===== config.mk =====
export PLATFORM = ihp-sg13g2
export DESIGN_NAME = bin_to_bcd_dabble
export DESIGN_NICKNAME = d
export VERILOG_FILES = /design/src/rtl/bin_to_bcd_dabble_pkg.sv /design/src/rtl/bin_to_bcd_dabble_digit_adjust.sv /design/src/rtl/bin_to_bcd_dabble.sv
export SDC_FILE = /design/constraint.sdc
export NUM_CORES = 1
export LEC_CHECK = 0
export BUFFER_PORTS_ARGS = -buffer_cell sg13g2_buf_4
export CAP_MARGIN = 30
export CORE_MARGIN = 18
export CORE_UTILIZATION = 51
export DETAILED_ROUTE_END_ITERATION = 8
export GPL_ROUTABILITY_DRIVEN = 0
export GPL_TIMING_DRIVEN = 0
export PLACE_DENSITY_LB_ADDON = 0.25
export RECOVER_POWER = 50
export REMOVE_ABC_BUFFERS = 1
export SKIP_LAST_GASP = 1
export SLEW_MARGIN = 10
export SYNTH_ARGS = -nofsm -noshare
export SYNTH_HDL_FRONTEND = slang
export SYNTH_HIERARCHICAL = 1
export SYNTH_SLANG_ARGS = --single-unit

===== constraint.sdc =====
create_clock -name clk -period 1.1 [get_ports clk]
set_input_delay 0.22 -clock clk [delete_from_list [all_inputs] [get_ports clk]]
set_output_delay 0.22 -clock clk [all_outputs]
set_load 0.005 [all_outputs]

===== src/rtl/bin_to_bcd_dabble_pkg.sv =====
// Shared definitions for the double-dabble binary-to-BCD converter:
// FSM state encoding, BCD digit constants and the per-digit adjust rule.
package bcd_pkg;

    typedef enum logic [1:0] {
        IDLE  = 2'd0,
        SHIFT = 2'd1,
        ADD   = 2'd2,
        DONE  = 2'd3
    } state_t;

    localparam int         BCD_DIGIT_W       = 4;
    localparam logic [3:0] BCD_ADJ_THRESHOLD = 4'd5;
    localparam logic [3:0] BCD_ADJ_ADD       = 4'd3;

    // Digits of 5..9 become 8..12 so the next doubling carries into the next digit.
    function automatic logic [3:0] bcd_adjust(input logic [3:0] digit);
        logic [3:0] result;
        if (digit >= BCD_ADJ_THRESHOLD) begin
            result = digit + BCD_ADJ_ADD;
        end else begin
            result = digit;
        end
        return result;
    endfunction

endpackage


===== src/rtl/bin_to_bcd_dabble_digit_adjust.sv =====
// Combinational add-3-if->=5 correction for one BCD digit, applied between
// double-dabble shift steps.
module bcd_digit_adjust
    import bcd_pkg::*;
(
    input  logic [3:0] digit,
    output logic [3:0] adjusted
);

    // Single-digit correction, purely combinational.
    always_comb begin
        adjusted = 4'd0;
        adjusted = bcd_adjust(digit);
    end

endmodule


===== src/rtl/bin_to_bcd_dabble.sv =====
// Sequential double-dabble converter: latches a binary value on start, then
// alternates shift and add-3 steps and presents the packed BCD result with o_dv.
module bin_to_bcd_dabble
    import bcd_pkg::*;
#(
    parameter int INPUT_WIDTH    = 16,
    parameter int DECIMAL_DIGITS = 4
) (
    input  logic                                clk,
    input  logic                                rst,
    input  logic [INPUT_WIDTH-1:0]              i_binary,
    input  logic                                i_start,
    output logic [BCD_DIGIT_W*DECIMAL_DIGITS-1:0] o_bcd,
    output logic                                o_dv,
    output logic                                o_busy,
    output logic                                o_overflow
);

    localparam int BCD_W = BCD_DIGIT_W * DECIMAL_DIGITS;
    localparam int IDX_W = (INPUT_WIDTH > 2) ? $clog2(INPUT_WIDTH) : 1;
    localparam logic [IDX_W-1:0] LAST_IDX = IDX_W'(INPUT_WIDTH - 1);

    state_t                  state_r;
    state_t                  state_next_s;
    logic [INPUT_WIDTH-1:0]  shift_r;
    logic [BCD_W-1:0]        scratch_r;
    logic [BCD_W-1:0]        scratch_adj_s;
    logic [IDX_W-1:0]        idx_r;
    logic                    sticky_r;

    // One adjust cell per digit; all digits are corrected in the same ADD cycle.
    for (genvar g = 0; g < DECIMAL_DIGITS; g++) begin : g_adj
        bcd_digit_adjust u_adj (
            .digit    (scratch_r[g*BCD_DIGIT_W +: BCD_DIGIT_W]),
            .adjusted (scratch_adj_s[g*BCD_DIGIT_W +: BCD_DIGIT_W])
        );
    end

    // State register.
    always_ff @(posedge clk) begin
        if (rst) begin
            state_r <= IDLE;
        end else begin
            state_r <= state_next_s;
        end
    end

    // Next-state logic: shift/add alternate until the last input bit has been shifted.
    always_comb begin
        state_next_s = state_r;
        case (state_r)
            IDLE: begin
                if (i_start) begin
                    state_next_s = SHIFT;
                end else begin
                    state_next_s = IDLE;
                end
            end
            SHIFT: begin
                if (idx_r == LAST_IDX) begin
                    state_next_s = DONE;
                end else begin
                    state_next_s = ADD;
                end
            end
            ADD:     state_next_s = SHIFT;
            DONE:    state_next_s = IDLE;
            default: state_next_s = IDLE;
        endcase
    end

    // Conversion datapath: input shift register, BCD scratch, bit index, sticky overflow.
    always_ff @(posedge clk) begin
        if (rst) begin
            shift_r   <= '0;
            scratch_r <= '0;
            idx_r     <= '0;
            sticky_r  <= 1'b0;
        end else begin
            case (state_r)
                IDLE: begin
                    if (i_start) begin
                        shift_r   <= i_binary;
                        scratch_r <= '0;
                        idx_r     <= '0;
                        sticky_r  <= 1'b0;
                    end
                end
                SHIFT: begin
                    // A one leaving the top digit means the value needs more digits.
                    {scratch_r, shift_r} <= {scratch_r[BCD_W-2:0], shift_r, 1'b0};
                    idx_r                <= idx_r + IDX_W'(1);
                    if (scratch_r[BCD_W-1]) begin
                        sticky_r <= 1'b1;
                    end
                end
                ADD: begin
                    scratch_r <= scratch_adj_s;
                end
                default: begin
                    scratch_r <= scratch_r;
                end
            endcase
        end
    end

    // Registered outputs; the result is published only from DONE.
    always_ff @(posedge clk) begin
        if (rst) begin
            o_bcd      <= '0;
            o_dv       <= 1'b0;
            o_busy     <= 1'b0;
            o_overflow <= 1'b0;
        end else begin
            o_dv   <= (state_r == DONE);
            o_busy <= (state_next_s != IDLE);
            if (state_r == DONE) begin
                o_bcd      <= scratch_r;
                o_overflow <= sticky_r;
            end
        end
    end

endmodule

==> results by group <==
Status
  • Status: finished with violations
  • Failing checks: fanout limit

Setup path
  • Startpoint types: flip-flop
  • Critical path peak fanout: 8
  • Worst r2r src: state_r[1]
  • CP startpoint: state_r[1]
  • CP Capture Type: flip-flop
  • Worst Path Arrival: 1.26 ns
  • Required @ worst endpoint: 1.30 ns
  • Critical path class: flip-flop to flip-flop

Detailed routing
  • Drc violations: 0
  • Routed vias/inst: 5.30
  • Via count: 2,476
  • Avg WL per Cell: 20.6 um
  • Final WL: 9600 um
  • DR pass1 iterations: 4
  • DRT iter0 DRCs: 178
  • Antenna Nets Post-Route: 0

Worst hold path
  • Beginning of the worst hold path: i_binary[0]
  • HP Class: input pin to flip-flop

Placement
  • DP Wirelength: 7110 um
  • PortBufs: 37
  • Placement Setup Slack: -0.347 ns
  • DP Area: 6550 sq um

CTS
  • Worst-Skew Late Latency: 0.33 ns
  • Worst-case clock buffer depth: 2
  • Max H-tree Level: 4
  • Clk sink count: 58
  • Cts bufs inserted: 17
  • CTS tree: done
  • Clock-pin slew on the worst setup and hold paths: 0.03 ns
  • CTS root buffer: buf_4

Cells and area
  • Antenna diodes: 0
  • Final nets: 482
  • Area Growth Syn to Fin: 25.9%
  • Finished Cell Area: 7090 sq um
  • Post-layout util: 66.4%
  • Fillers: 551
  • Footprint of the multi-input gates: 2460 sq um
  • Register area: 2840 sq um
  • Share of cells above drive strength 1: 21.6%

Timing
  • Final Hold Fails: 0
  • Max-fanout violation count: 1
  • Max-slew violations: 0
  • Max-slew headroom: 90.6%
  • Crit path time final: 1.06 ns
  • PnR worst setup slack: 0.0388 ns
  • Final worst-path cycle share: 96.5%
  • Worst clock skew: 0.00331 ns
  • Worst-margin pin slew: 0.236 ns
  • Setup violators final: 0
  • RSZ-0062 raised after global routing: yes
  • FMAX: 0.942 GHz

Logic synthesis
  • Xor/xnor share of the synthesized area: 1.29%
  • Largest family of logic cells by synthesized area: simple AND/OR/NAND/NOR gates
  • Register area share after synthesis: 50.5%
  • Compound-Gate Fraction of Synth Area: 13.5%
  • Simple-gate area share of the yosys netlist: 21.3%
  • Ys Warns: 7
  • Synth Register Bits: 58
  • Top cells by area, synth: dfrbpq_1 (50%), mux2_1 (6.1%), nor2_1 (5.9%)
  • Synth unique cells: 28
  • Mux cell area share after synthesis: 7.54%
  • Area leader, netlist: dfrbpq_1
  • Top FF cell, synth: dfrbpq_1
  • Syn Inst Count: 330
  • Post-Syn Area: 5630 sq um
  • Mean Syn Cell Area: 17.1 sq um
  • Post-synth top cells: dfrbpq_1 (58), nor2_1 (46), nand2_1 (43)
  • Post-synth top area share: 50.5%
  • Most frequent cell after synthesis: dfrbpq_1

Floorplan
  • Die Wd: 141 um
  • Die area: 19,900 sq um
  • Core outline area: 10,700 sq um
  • # Taps: 0
  • Die Ht: 141 um
  • Initial Utilization: 52.7%
  • Core Rows: 27
  • Number of I/O pins: 38

Job
  • Max-Cap Viols: 0

GRT
  • GRT overflow: 0
  • Number of global-route vias before repair: 2,541
  • First-pass GRT wire length: 15,800 um
  • Largest net degree at the start of global routing: 17
  • Initial antenna violation count: 0
  • GRT Total Usage: 7.19%

Power
  • P_leak: 263 nW
  • PD cells: 717 nW/um^2
  • Peak VDD IR: 13,100 uV
  • Final Power: 5.08 mW
[cells by family after synthesis]
group           after synthesis
simple gates                145
buf+inv                      26
compound gates               72
other cells                   1
xor+xnor                      5
mux                          23
flops                        58
[sequential cells by signal, indices dropped and copies added (netlist names)]
| signal | cells |
|---|---|
| idx_r | 4 |
| o_bcd | 16 |
| o_busy | 1 |
| o_dv | 1 |
| o_overflow | 1 |
| scratch_r | 16 |
| shift_r | 16 |
| state_r | 2 |
| sticky_r | 1 |
[layout by cell type, fill, tap and decap left out, drive strengths merged]
master	count
a21o	4
a21oi	39
a22oi	20
and2	3
buf	95
dfrbpq	58
inv	11
mux2	23
nand2	54
nand2b	6
nand3	1
nand3b	3
nor2	46
nor2b	12
nor3	15
o21ai	9
or2	5
tiehi	58
xnor2	5
[routing by layer]
metal	wire, um	global-route usage (%)	share of wire (%)
Metal3	4030	10.8	42
Metal4	125	0	1.3
Metal2	5450	18.9	57
Metal5	0	0	0
[stage by stage]
stage	hold slack, ns	instances	TNS, ns
6_report	0.133	467	0
5_1_grt	0.113	467	-0.0490
3_3_place_gp	0.288	403	-32.12
3_5_place_dp	0.279	440	-9.37
2_1_floorplan	0.270	366	-11.24
4_1_cts	0.117	464	0
[final cells by class]
class / count / area share, %
multi-input cells: 245 / 34.7
clock buffers: 17 / 5.53
repair buffers: 78 / 12.9
flip-flops and latches: 58 / 40.1
clock inverters: 6 / 0.461
tie cells: 58 / 5.94
inverters: 5 / 0.384
[path summary, 6_finish.rpt]
kind         slack (ns)  cells past startpoint          to
max                0.04                      6  shift_r[7]
min                0.13                      5  shift_r[0]
max reg2reg        0.04                      6  shift_r[7]
min reg2reg        0.29                      2    o_bcd[2]
[critical path, cell delays in order, from the launching register on]
cell and delay, ns:
dfrbpq_2 0.23, nor2b_2 0.13, buf_8 0.13, buf_4 0.13
mux2_1 0.17, nor2_1 0.08, nor3_1 0.07
[power breakdown]
part / switching [mW] / internal [mW]
clock: 0.610 / 1.11
sequential: 0.0340 / 2.96
combinational: 0.200 / 0.173
[timing repair]
item / CTS / global route
hold buffers: 0 / 0
endpoints found under the setup margin: 36 / 26
resized for setup: 19 / 5
hold endpoints to repair: 0 / 0
setup buffers: 2 / 3
pin swaps: 1 / 1
No activity file was read; power rests on OpenSTA's default activity.
